## config.mk

```make
export PLATFORM = ihp-sg13g2
export DESIGN_NAME = pc_fetch_flat
export DESIGN_NICKNAME = d
export VERILOG_FILES = /design/src/rtl/pc_fetch_if.sv /design/src/rtl/pc_fetch.sv /design/src/flat_wrapper.sv
export SDC_FILE = /design/constraint.sdc
export NUM_CORES = 1
export LEC_CHECK = 0
export BUFFER_PORTS_ARGS = -buffer_cell sg13g2_buf_2
export CELL_PAD_IN_SITES_DETAIL_PLACEMENT = 0
export CELL_PAD_IN_SITES_GLOBAL_PLACEMENT = 1
export CORE_ASPECT_RATIO = 0.7
export CORE_MARGIN = 20
export CORE_UTILIZATION = 35
export CTS_BUF_LIST = sg13g2_buf_4
export CTS_CLUSTER_SIZE = 4
export DETAILED_ROUTE_END_ITERATION = 10
export HOLD_SLACK_MARGIN = 0.15
export PLACE_DENSITY = 0.71
export SYNTH_ARGS = -nofsm -noshare
export SYNTH_HDL_FRONTEND = slang
export SYNTH_SLANG_ARGS = --single-unit
```

## constraint.sdc

```tcl
create_clock -name i_clk -period 4.5 [get_ports i_clk]
set_input_delay 0.45 -clock i_clk [delete_from_list [all_inputs] [get_ports i_clk]]
set_output_delay 0.45 -clock i_clk [all_outputs]
set_load 0.02 [all_outputs]
```

## src/rtl/pc_fetch_if.sv

```systemverilog
// Bundle of the redirect, instruction-memory and decode-slot signals of the fetch front end.
// The master modport is the fetch unit; the slave modport is its surroundings.
interface pc_fetch_if;
  logic        i_redirect;
  logic [29:0] i_redirect_pc;
  logic        o_imem_req;
  logic [29:0] o_imem_addr;
  logic        i_imem_ack;
  logic [31:0] i_imem_data;
  logic        o_valid;
  logic [31:0] o_instr;
  logic [29:0] o_pc;
  logic [29:0] o_pc_next;
  logic        i_ready;

  modport master (
    input  i_redirect, i_redirect_pc, i_imem_ack, i_imem_data, i_ready,
    output o_imem_req, o_imem_addr, o_valid, o_instr, o_pc, o_pc_next
  );

  modport slave (
    output i_redirect, i_redirect_pc, i_imem_ack, i_imem_data, i_ready,
    input  o_imem_req, o_imem_addr, o_valid, o_instr, o_pc, o_pc_next
  );
endinterface

```

## src/rtl/pc_fetch.sv

```systemverilog
// Program counter and single-outstanding instruction fetch with a one-entry decode slot.
// Redirects squash the slot and any in-flight fetch; a request already issued is drained before refetch.
module pc_fetch #(
  parameter logic [29:0] RESET_PC = 30'h0000000
) (
  input  logic        i_clk,
  input  logic        i_rst,
  pc_fetch_if.master  bus
);

  localparam logic [1:0] IDLE  = 2'd0;
  localparam logic [1:0] REQ   = 2'd1;
  localparam logic [1:0] DRAIN = 2'd2;

  logic [1:0]  state;
  logic [29:0] pc;
  logic        req;
  logic [29:0] addr;
  logic        valid;
  logic [31:0] instr;
  logic [29:0] slot_pc;
  logic [29:0] slot_pc_next;
  logic        free;

  function automatic logic [29:0] inc30(input logic [29:0] a);
    return a + 30'd1;
  endfunction

  assign free = !valid || bus.i_ready;

  always_ff @(posedge i_clk or posedge i_rst) begin
    if (i_rst) begin
      state        <= IDLE;
      pc           <= RESET_PC;
      req          <= 1'b0;
      addr         <= RESET_PC;
      valid        <= 1'b0;
      instr        <= 32'd0;
      slot_pc      <= 30'd0;
      slot_pc_next <= 30'd0;
    end else begin
      case (state)
        IDLE: begin
          if (bus.i_redirect) begin
            pc    <= bus.i_redirect_pc;
            valid <= 1'b0;
          end else if (free) begin
            req   <= 1'b1;
            addr  <= pc;
            valid <= 1'b0;
            state <= REQ;
          end
        end
        // Slot is empty here, so a capture can never overwrite an unconsumed instruction.
        REQ: begin
          if (bus.i_imem_ack && !bus.i_redirect) begin
            instr        <= bus.i_imem_data;
            slot_pc      <= addr;
            slot_pc_next <= inc30(addr);
            valid        <= 1'b1;
            pc           <= inc30(addr);
            req          <= 1'b0;
            state        <= IDLE;
          end else if (bus.i_imem_ack) begin
            pc    <= bus.i_redirect_pc;
            req   <= 1'b0;
            valid <= 1'b0;
            state <= IDLE;
          end else if (bus.i_redirect) begin
            pc    <= bus.i_redirect_pc;
            valid <= 1'b0;
            state <= DRAIN;
          end
        end
        // Wrong-path request must still complete its handshake; its data is thrown away.
        DRAIN: begin
          if (bus.i_redirect) begin
            pc    <= bus.i_redirect_pc;
            valid <= 1'b0;
          end
          if (bus.i_imem_ack) begin
            req   <= 1'b0;
            state <= IDLE;
          end
        end
        default: begin
          state <= IDLE;
          req   <= 1'b0;
          valid <= 1'b0;
        end
      endcase
    end
  end

  assign bus.o_imem_req  = req;
  assign bus.o_imem_addr = addr;
  assign bus.o_valid     = valid;
  assign bus.o_instr     = instr;
  assign bus.o_pc        = slot_pc;
  assign bus.o_pc_next   = slot_pc_next;

endmodule

```

## src/flat_wrapper.sv

```systemverilog
// flat-port wrapper written by rule: the top's interface ports become plain ports
module pc_fetch_flat 
#(
  parameter logic [29:0] RESET_PC = 30'h0000000
)
  (i_clk, i_rst, bus_i_redirect, bus_i_redirect_pc, bus_i_imem_ack, bus_i_imem_data, bus_i_ready, bus_o_imem_req, bus_o_imem_addr, bus_o_valid, bus_o_instr, bus_o_pc, bus_o_pc_next);
  pc_fetch_if bus_i ();
  input  logic i_clk;
  input  logic i_rst;
  input wire logic [$bits(bus_i.i_redirect)-1:0] bus_i_redirect;
  input wire logic [$bits(bus_i.i_redirect_pc)-1:0] bus_i_redirect_pc;
  input wire logic [$bits(bus_i.i_imem_ack)-1:0] bus_i_imem_ack;
  input wire logic [$bits(bus_i.i_imem_data)-1:0] bus_i_imem_data;
  input wire logic [$bits(bus_i.i_ready)-1:0] bus_i_ready;
  output wire logic [$bits(bus_i.o_imem_req)-1:0] bus_o_imem_req;
  output wire logic [$bits(bus_i.o_imem_addr)-1:0] bus_o_imem_addr;
  output wire logic [$bits(bus_i.o_valid)-1:0] bus_o_valid;
  output wire logic [$bits(bus_i.o_instr)-1:0] bus_o_instr;
  output wire logic [$bits(bus_i.o_pc)-1:0] bus_o_pc;
  output wire logic [$bits(bus_i.o_pc_next)-1:0] bus_o_pc_next;
  assign bus_i.i_redirect = bus_i_redirect;
  assign bus_i.i_redirect_pc = bus_i_redirect_pc;
  assign bus_i.i_imem_ack = bus_i_imem_ack;
  assign bus_i.i_imem_data = bus_i_imem_data;
  assign bus_i.i_ready = bus_i_ready;
  assign bus_o_imem_req = bus_i.o_imem_req;
  assign bus_o_imem_addr = bus_i.o_imem_addr;
  assign bus_o_valid = bus_i.o_valid;
  assign bus_o_instr = bus_i.o_instr;
  assign bus_o_pc = bus_i.o_pc;
  assign bus_o_pc_next = bus_i.o_pc_next;
  pc_fetch #(.RESET_PC(RESET_PC)) u_core (.i_clk(i_clk), .i_rst(i_rst), .bus(bus_i));
endmodule
```

# ---- Yosys cells after proc, flatten, opt, wreduce, memory -nomap -nowiden
# Index checks and enable logic that the tools add are counted.
dict set report word_totals {
  regBits 156
  latchBits 0
  ramBits 0
  mem_bits_ro 0
  in_bits 67
  memories 0
}
dict set report classes {
  add_sub_neg 1
  mul 0
  div_mod_pow 0
  magnitude_cmp 0
  eq_ne 7
  shifts 0
  n_mux 22
  n_bitwise 1
  n_reduce_logical 11
}
# operator n
set op_table {}
lappend op_table {{two-way mux 30 bit} 3}
lappend op_table {{one-hot mux 30 bit (2 select lines)} 1}
lappend op_table {{adder 30 x 1 -> 30 bit, second input constant} 1}
lappend op_table {{two-way mux 2 bit} 6}
lappend op_table {{two-way mux 1 bit} 9}
lappend op_table {{one-hot mux 1 bit (3 select lines)} 2}
lappend op_table {{one-hot mux 2 bit (3 select lines)} 1}
lappend op_table {{inequality test 2 bit, second input constant} 2}
lappend op_table {{inequality test 4 x 3 -> 1 bit, second input constant} 1}
lappend op_table {{AND reduction 2 bit} 2}
lappend op_table {{AND reduction 4 bit} 1}
lappend op_table {{inequality test 3 x 2 -> 1 bit, second input constant} 1}
lappend op_table {{AND reduction 3 bit} 1}
lappend op_table {{equality test 2 x 1 -> 1 bit, second input constant} 1}
lappend op_table {{equality test 2 bit, second input constant} 1}
lappend op_table {{logical NOT 1 bit} 2}
lappend op_table {{logical NOT 2 bit} 1}
lappend op_table {{inequality test 2 x 1 -> 1 bit, second input constant} 1}
lappend op_table {{nonzero test 2 bit} 1}
lappend op_table {{OR reduction 2 bit} 1}
lappend op_table {{logical AND 1 bit} 1}
lappend op_table {{logical OR 1 bit} 1}
lappend op_table {{NOT 1 bit} 1}

# ---- Logic depth before layout (Yosys ltp)
# Gate-level depths: netlist of run 1.
dict set report logic_depth {
  depth_word 5
  ltp_mapped 10
  mapped_depth_nobuf 6
}

# ---- Worst setup path before layout of run 1
# No wires, ideal clock.
dict set report synth_timing {
  kind {flip-flop to flip-flop}
  start {register u_core.addr[2] (netlist: u_core.bus.o_imem_addr[2])}
  end {register u_core.slot_pc_next[25] (netlist: u_core.bus.o_pc_next[25])}
  setup_time_ns 0.128
  arrival_ns 1.351
  required_time_ns 4.372
  slack_ns 3.021
  path_stages_with_launch 11
  path_buffers 4
  cell_sequence {dfrbpq_1 -> buf_8 -> and4_1 -> buf_8 -> and4_1 -> buf_8 -> and3_1 -> buf_8 -> nand3_1 -> xor2_1 -> o21ai_1}
}
dict set report synth_between {
  elab_chain_cells 1
}
# element line
set synth_rtl {}
lappend synth_rtl {{start: declaration} pc_fetch.sv:18} ;# logic [29:0] addr;
lappend synth_rtl {{start signal: assignment} pc_fetch.sv:49} ;# addr <= pc;
lappend synth_rtl {{adder 30 x 1 -> 30 bit} pc_fetch.sv:26} ;# return a + 30'd1;
lappend synth_rtl {{end signal: assignment} pc_fetch.sv:59} ;# slot_pc_next <= inc30(addr);
lappend synth_rtl {{end: declaration} pc_fetch.sv:22} ;# logic [29:0] slot_pc_next;
# No other way between the ends.
# A chain may end at the register's enable or synchronous reset.

# ---- Worst setup path in the final report of run 1
dict set report layout_timing {
  start {register u_core.state[0]}
  end {register u_core.instr[2] (netlist: u_core.bus.o_instr[2])}
}
dict set report layout_between {
  elab_chain_cells 2
}
# element line
set layout_rtl {}
lappend layout_rtl {{start: declaration} pc_fetch.sv:15} ;# logic [1:0] state;
lappend layout_rtl {{start signal: assignment} pc_fetch.sv:33} ;# state <= IDLE;
lappend layout_rtl {{start signal: assignment} pc_fetch.sv:51} ;# state <= REQ;
lappend layout_rtl {{start signal: assignment} pc_fetch.sv:63} ;# state <= IDLE;
lappend layout_rtl {{equality test 2 x 1 -> 1 bit} pc_fetch.sv:42} ;# case (state)
lappend layout_rtl {{AND reduction 2 bit (no line)} -}
lappend layout_rtl {{end signal: assignment} pc_fetch.sv:57} ;# instr <= bus.i_imem_data;
lappend layout_rtl {{end: declaration} pc_fetch.sv:20} ;# logic [31:0] instr;
# No other way between the ends.

==> results of run 1 <==
[critical path, stage by stage (launching register included)]
cell	delay, ns
dfrbpq_1	0.24
nor2b_1	0.36
nand2_1	0.37
buf_1	0.17
buf_1	0.17
buf_1	0.19
buf_1	0.16
buf_1	0.20
mux2_1	0.17
[Yosys cell counts]
| cell type | n |
|---|---|
| a221oi_1 | 2 |
| buf_2 | 12 |
| nor2_1 | 15 |
| inv_1 | 9 |
| nor3_1 | 7 |
| buf_4 | 6 |
| and4_2 | 1 |
| nand3_1 | 9 |
| dfrbpq_1 | 156 |
| a21o_1 | 12 |
| and4_1 | 2 |
| nor2b_1 | 7 |
| a21oi_1 | 27 |
| nand2_1 | 51 |
| and3_1 | 3 |
| or2_1 | 2 |
| mux2_1 | 86 |
| nand2b_1 | 4 |
| buf_1 | 29 |
| xnor2_1 | 10 |
| o21ai_1 | 66 |
| xor2_1 | 18 |
| nand4_1 | 10 |
| nor4_1 | 2 |
| mux2_2 | 2 |
| buf_8 | 9 |
| a22oi_1 | 15 |
| nand3b_1 | 5 |
| and2_1 | 6 |
| nor3_2 | 1 |
[power by group through the flow]
stage,clock network [mW],registers [mW],logic (mW)
after global placement,0,2.94,1.26
final,0.738,2.91,1.24
after global routing,0.817,2.98,1.34
after CTS,0.756,2.93,1.27
after floorplan,0,3.12,0.554
after detailed placement,0,2.94,1.27
[metal layers]
metal / track usage [%] / wire (um)
Metal2: 14.8 / 13700
Metal3: 12.5 / 13500
Metal4: 0 / 62
Metal5: 0 / 37
[layout make-up]
class                      count  area [sq um]  area share [%]
clock buffer                  49           711            4.76
clock inverter                 4          21.8           0.146
inverter                       9          49.0           0.328
multi-input combinational    363          4290            28.7
sequential                   156          7640            51.1
timing repair buffer         261          2240            15.0
[sequential cells by signal, indices dropped and copies added (netlist names)]
name	count
u_core.bus.o_imem_req	1
u_core.state	2
u_core.bus.o_pc	30
u_core.bus.o_valid	1
u_core.bus.o_imem_addr	30
u_core.bus.o_instr	32
u_core.pc	30
u_core.bus.o_pc_next	30
[metrics by stage]
step           instance area [sq um]  total power [mW]  setup slack, ns  hold slack, ns
2_1_floorplan                  12600              3.67             1.19           0.262
3_3_place_gp                   14200              4.20             2.11           0.272
3_5_place_dp                   14200              4.21             2.03           0.276
4_1_cts                        14900              4.95             2.32           0.207
5_1_grt                        14900              5.14             2.14           0.196
6_report                       14900              4.89             2.35           0.230
[how the worst max path moves through the flow]
stage	to	slack [ns]	cells past startpoint
after CTS	u_core.bus.o_instr[2]	2.32	8
after floorplan	u_core.bus.o_imem_addr[0]	1.19	1
after detailed placement	u_core.bus.o_instr[9]	2.03	9
final	u_core.bus.o_instr[2]	2.35	8
after global routing	u_core.bus.o_instr[2]	2.14	8
after global placement	u_core.bus.o_instr[7]	2.11	9
[kinds of logic after synthesis]
logic type / share of synthesized area (%)
DFF: 60.7
and+or+nand+nor: 8.66
AOI/OAI and AO/OA: 9.43
muxes: 12.7
buffers and inverters: 5.30
xor gates and xnor gates: 3.23
==> metrics.md, run 1 <==
| Metric | Value |
|---|---|
| Status | `finished, violations left` |
| Failing checks | `max-fanout violations` |
| Worst VDD drop | `4.25 mV` |
| Max Cap Viol | `0` |
| Sw power | `1.30 mW` |
| Cells after Synth | `584` |
| Final TNS setup | `0 ns` |
| Die Footprint | `53,000 sq um` |
| Most common cell after layout, fill and taps aside | `buf_2` |
| Ports | `191` |
| Crit path time final | `2.15 ns` |
| Max-fanout violation count | `1` |
| CTS Sinks | `156` |
| Hold Crit Endpoint | `u_core.state[1]` |
| RePlAce Congestion | `0.557` |
| Diodes inserted | `0` |
| Fillers | `2,127` |
| Detail Placement HPWL | `21,700 um` |
| Synth area leaders | `dfrbpq_1 (61%), mux2_1 (12%), o21ai_1 (4.8%), nand2_1 (2.9%), xor2_1 (2.1%)` |
| Worst-path clk slew | `0.04 ns` |
| Synthesized area | `12,600 sq um` |
| Layout area overhead | `18.7%` |
| Top cell type's share of synthesized area | `60.7%` |
| H-Tree Level Count | `5` |
| CP Launch Point | `u_core.state[0]` |
| Final Skew | `0.00990 ns` |
| Post-synthesis sequential area ratio | `60.7%` |
| Number of cells in the finished layout apart from fillers | `842` |
| Most frequent cells in the layout | `buf_2 (190), dfrbpq_1 (156), mux2_1 (86)` |
| Clock latency on the worst-skew pair | `0.38 ns` |
| CP endpoint kind | `flip-flop` |
| Initial core utilization | `35.9%` |
| Rel. slew slack | `84.9%` |
| Pwr/cell area | `327 nW/um^2` |
| Root Buffer | `buf_4` |
| Total Wirelength | `27,400 um` |
| Max Slew Vio Count | `0` |
| Clock Power Share | `15.1%` |
| Post-CTS Setup Bufs | `0` |
| Syn nets | `651` |
| # port buffers | `190` |
| Placed Instances | `789` |
| Cts repair resizes | `0` |
| FF-to-FF Start | `u_core.state[0]` |
| Routed vias | `4,909` |
| ANT nets after route | `0` |
| Pint | `3.59 mW` |
| WL/cell | `32.5 um` |
| Via/cell ratio | `5.83` |
| Core ar. | `35,100 sq um` |
| Antenna violations before repair | `0` |
| Hold-fix buffers, CTS | `0` |
| Flops & latches, synth | `156` |
| WHS Path Cells | `2` |
| All-Layer GR Usage | `6.77%` |
| Share of layout cells above drive strength 1 | `28.9%` |
| # setup viols final | `0` |
| Min-delay worst type | `in -> reg` |
| Overflow after GRT | `0` |
| Maximum fanout along the worst path | `8` |
| Worst path required time | `4.76 ns` |
| Global-route wire length before repair | `40,800 um` |
| Seq pwr share | `59.6%` |
| Site Rows | `41` |
| RSZ-0062 raised after global routing | `false` |
| Combinational fraction of design power | `25.3%` |
| N_taps | `0` |
| Hold Fails Final Rpt | `0` |
| Leak Pwr | `1350 nW` |
| CTS Buffer Depth | `3` |
| RR Endpoint | `u_core.bus.o_instr[2]` |
| Die height | `199 um` |
| Syn. warnings | `1` |
| CTS tree | `done` |
| Pin count of the biggest net entering global routing | `17` |
| Switch share | `26.6%` |
| Die width | `267 um` |
| Setup Crit Path Kind | `reg -> reg` |
| Critical Path AT | `2.41 ns` |
| Min-delay src | `bus_i_imem_ack` |
| Fin nets | `907` |
| Residual DRC | `0` |
| Period Utilization, post-route | `47.8%` |
| Area leader, netlist | `dfrbpq_1` |
| Max Fclk | `465 MHz` |
| DRT Pass-1 Iters | `4` |
| CTS buffer count | `49` |
| Number of global-route vias before repair | `5,557` |
| Worst Tran Pin Value | `0.379 ns` |
| R2R cell count | `8` |
| Crit start category | `flip-flop` |
| Syn avg cell area | `21.6 sq um` |
| Flop2flop setup slack | `2.35 ns` |
| Initial DRC Count | `155` |
| Final core occ | `42.6%` |
| Cell variety after synth | `30` |
No activity file was read; power rests on OpenSTA's default activity.
==> run 2, diff against run 1 <==
==> constraint.sdc (replaced) <==
create_clock -name i_clk -period 2 [get_ports i_clk]
set_input_delay 0.2 -clock i_clk [delete_from_list [all_inputs] [get_ports i_clk]]
set_output_delay 0.2 -clock i_clk [all_outputs]
set_load 0.02 [all_outputs]
==> run 2 against run 1 <==
The run still ends with max-fanout violations unresolved. Hold slack gained 0.027 ns. Clock power grew 130%. Combinational power up 140%. Clock skew up 0.00099 ns. Largest cell class unchanged. Largest power group unchanged. Highest routed layer is now Metal4.
==> metrics.md, run 2 (synthesized netlist as in run 1, its figures left out) <==
| Metric | Value |
|---|---|
| Status | `finished, violations left` |
| Failing checks | `max-fanout violations` |
| Share of layout cells above drive strength 1 | `27.6% (-1.3 points)` |
| Initial DRC Count | `176 (+14%)` |
| Critical-path cell list | `and4_1 -> and4_1 -> buf_1 -> nand4_1 -> nor2_1 -> xnor2_1 -> o21ai_1` |
| DRT Pass-1 Iters | `4 (unchanged)` |
| Crit path time final | `1.64 ns (-0.512 ns)` |
| Setup Crit Path Kind | `reg -> reg` |
| Antenna violations before repair | `0 (unchanged)` |
| Worst VDD drop | `8.82 mV (+110%)` |
| Final Skew | `0.0109 ns (+0.000994 ns)` |
| WL/cell | `32.0 um (-1.5%)` |
| Placed Instance Area | `14,300 sq um (+0.59%)` |
| Worst path required time | `2.26 ns (-2.50 ns)` |
| Period Utilization, post-route | `81.8% (+34 points)` |
| CP endpoint kind | `flip-flop` |
| Min-delay worst type | `in -> reg` |
| Layout area overhead | `28.0%` |
| Fin nets | `983 (+8.4%)` |
| CTS Buffer Depth | `3 (unchanged)` |
| Most frequent cells in the layout | `buf_2 (199), dfrbpq_1 (156), mux2_1 (86)` |
| Number of global-route vias before repair | `5,963 (+7.3%)` |
| CTS buffer count | `49 (unchanged)` |
| Routed vias | `5,406 (+10%)` |
| Residual DRC | `0 (unchanged)` |
| Pin count of the biggest net entering global routing | `17 (unchanged)` |
| Site Rows | `41 (unchanged)` |
| Most common cell after layout, fill and taps aside | `buf_2` |
| Max Cap Viol | `0 (unchanged)` |
| Core ar. | `35,100 sq um (unchanged)` |
| Hold Fails Final Rpt | `0 (unchanged)` |
| CP peak stage delay | `0.30 ns (-0.07 ns)` |
| ANT nets after route | `0 (unchanged)` |
| Overflow after GRT | `0 (unchanged)` |
| Crit path max-delay family | `simple AND/OR/NAND/NOR gates` |
| Max Slew Vio Count | `0 (unchanged)` |
| Total Wirelength | `29,400 um (+7.4%)` |
| Final non-filler cell area | `16,100 sq um (+7.9%)` |
| Cts repair resizes | `0 (unchanged)` |
| Worst-path clk slew | `0.04 ns (about the same)` |
| Crit start category | `flip-flop` |
| Root Buffer | `buf_4` |
| Maximum fanout along the worst path | `8 (unchanged)` |
| RSZ-0062 raised after global routing | `false` |
| Die width | `267 um (unchanged)` |
| Max-fanout violation count | `1 (unchanged)` |
| CP max-delay cell | `and4_1` |
| H-Tree Level Count | `5 (unchanged)` |
| Die Footprint | `53,000 sq um (unchanged)` |
| Via/cell ratio | `5.89 (+1.0%)` |
| Max reg flops | `32 (unchanged)` |
| Crit path buf inv count | `1 (-4)` |
| Rel. slew slack | `81.4% (-3.5 points)` |
| Worst Tran Pin Value | `0.466 ns (+0.0871 ns)` |
| Leak Pwr | `1290 nW (-3.8%)` |
| RePlAce Congestion | `0.559 (+0.25%)` |
| Final TNS setup | `0 ns (unchanged)` |
| Flop2flop setup slack | `0.36 ns (-1.99 ns)` |
| All-Layer GR Usage | `7.23% (+0.47 points)` |
| # port buffers | `190 (unchanged)` |
| Critical Path AT | `1.89 ns (-0.52 ns)` |
| # setup viols final | `0 (unchanged)` |
| Pwr/cell area | `692 nW/um^2 (+110%)` |
| Global-route wire length before repair | `43,600 um (+6.8%)` |
| Initial core utilization | `35.9% (unchanged)` |
| Detail Placement HPWL | `22,600 um (+4.5%)` |
| CTS tree | `done` |
| Ports | `191 (unchanged)` |
| CTS Sinks | `156 (unchanged)` |
| Max Fclk | `611 MHz (+31%)` |
| Critical path depth | `7 (-1)` |
| Most frequent CP cell | `and4_1` |
| WHS Path Cells | `4 (+2)` |
| Die height | `199 um (unchanged)` |
| N_taps | `0 (unchanged)` |
| Clock latency on the worst-skew pair | `0.39 ns (about the same)` |
| Diodes inserted | `0 (unchanged)` |
| R2R cell count | `7 (-1)` |
==> run 2: area by class of cell <==
class	instances	area, sq um
Clock inverter	4	21.8
Multi-Input combinational cell	363	4290
Timing Repair Buffer	337	3410
Clock buffer	49	711
Inverter	9	50.8
Sequential cell	156	7640
Fill cell	2062	19000
==> run 2: what timing repair did <==
item | in CTS | in global routing
endpoints found under the setup margin | 0 | 0
hold buffers | 67 | 0
hold endpoints to repair | 67 | 0
setup buffers | 0 | 0
==> run 2: worst register-to-register path, stage by stage (launching register included) <==
cell and delay, ns:
dfrbpq_1 0.27, and4_1 0.30, and4_1 0.29, buf_1 0.16, nand4_1 0.18, nor2_1 0.10
xnor2_1 0.10, o21ai_1 0.10
==> run 2: report_power, final <==
part / internal, mW / switching, mW
clock: 0.900 / 0.784
combinational: 1.36 / 1.59
sequential: 5.89 / 0.643
==> run 2: final timing paths <==
path / start / end
worst max-delay path: u_core.bus.o_imem_addr[1] / u_core.bus.o_pc_next[20]
worst min-delay path: bus_i_ready / u_core.bus.o_imem_addr[29]
worst max register to register: u_core.bus.o_imem_addr[1] / u_core.bus.o_pc_next[20]
worst min register to register: u_core.bus.o_pc_next[10] / u_core.bus.o_pc_next[10]
max in group asynchronous: i_rst / u_core.bus.o_imem_addr[2]
min in group asynchronous: i_rst / u_core.bus.o_pc_next[1]
==> run 2: metrics by stage <==
step	utilization, %	hold slack (ns)	cells	power, mW	worst slack, ns
6_report	45.9	0.257	918	11.2	0.363
5_1_grt	45.9	0.293	918	11.7	0.180
4_1_cts	45.9	0.274	918	11.3	0.340
3_5_place_dp	40.7	0.276	798	9.51	0.358
3_3_place_gp	40.7	0.273	798	9.49	0.400
2_1_floorplan	-	0.262	584	8.23	0.238
==> run 2: routing by layer <==
metal,routed length (um),vias to the layer above,track usage (%)
Metal1,-,2819,-
Metal2,15500,2534,16.8
Metal3,13600,53,12.5
Metal4,306,0,0.0498
Metal5,0,-,0
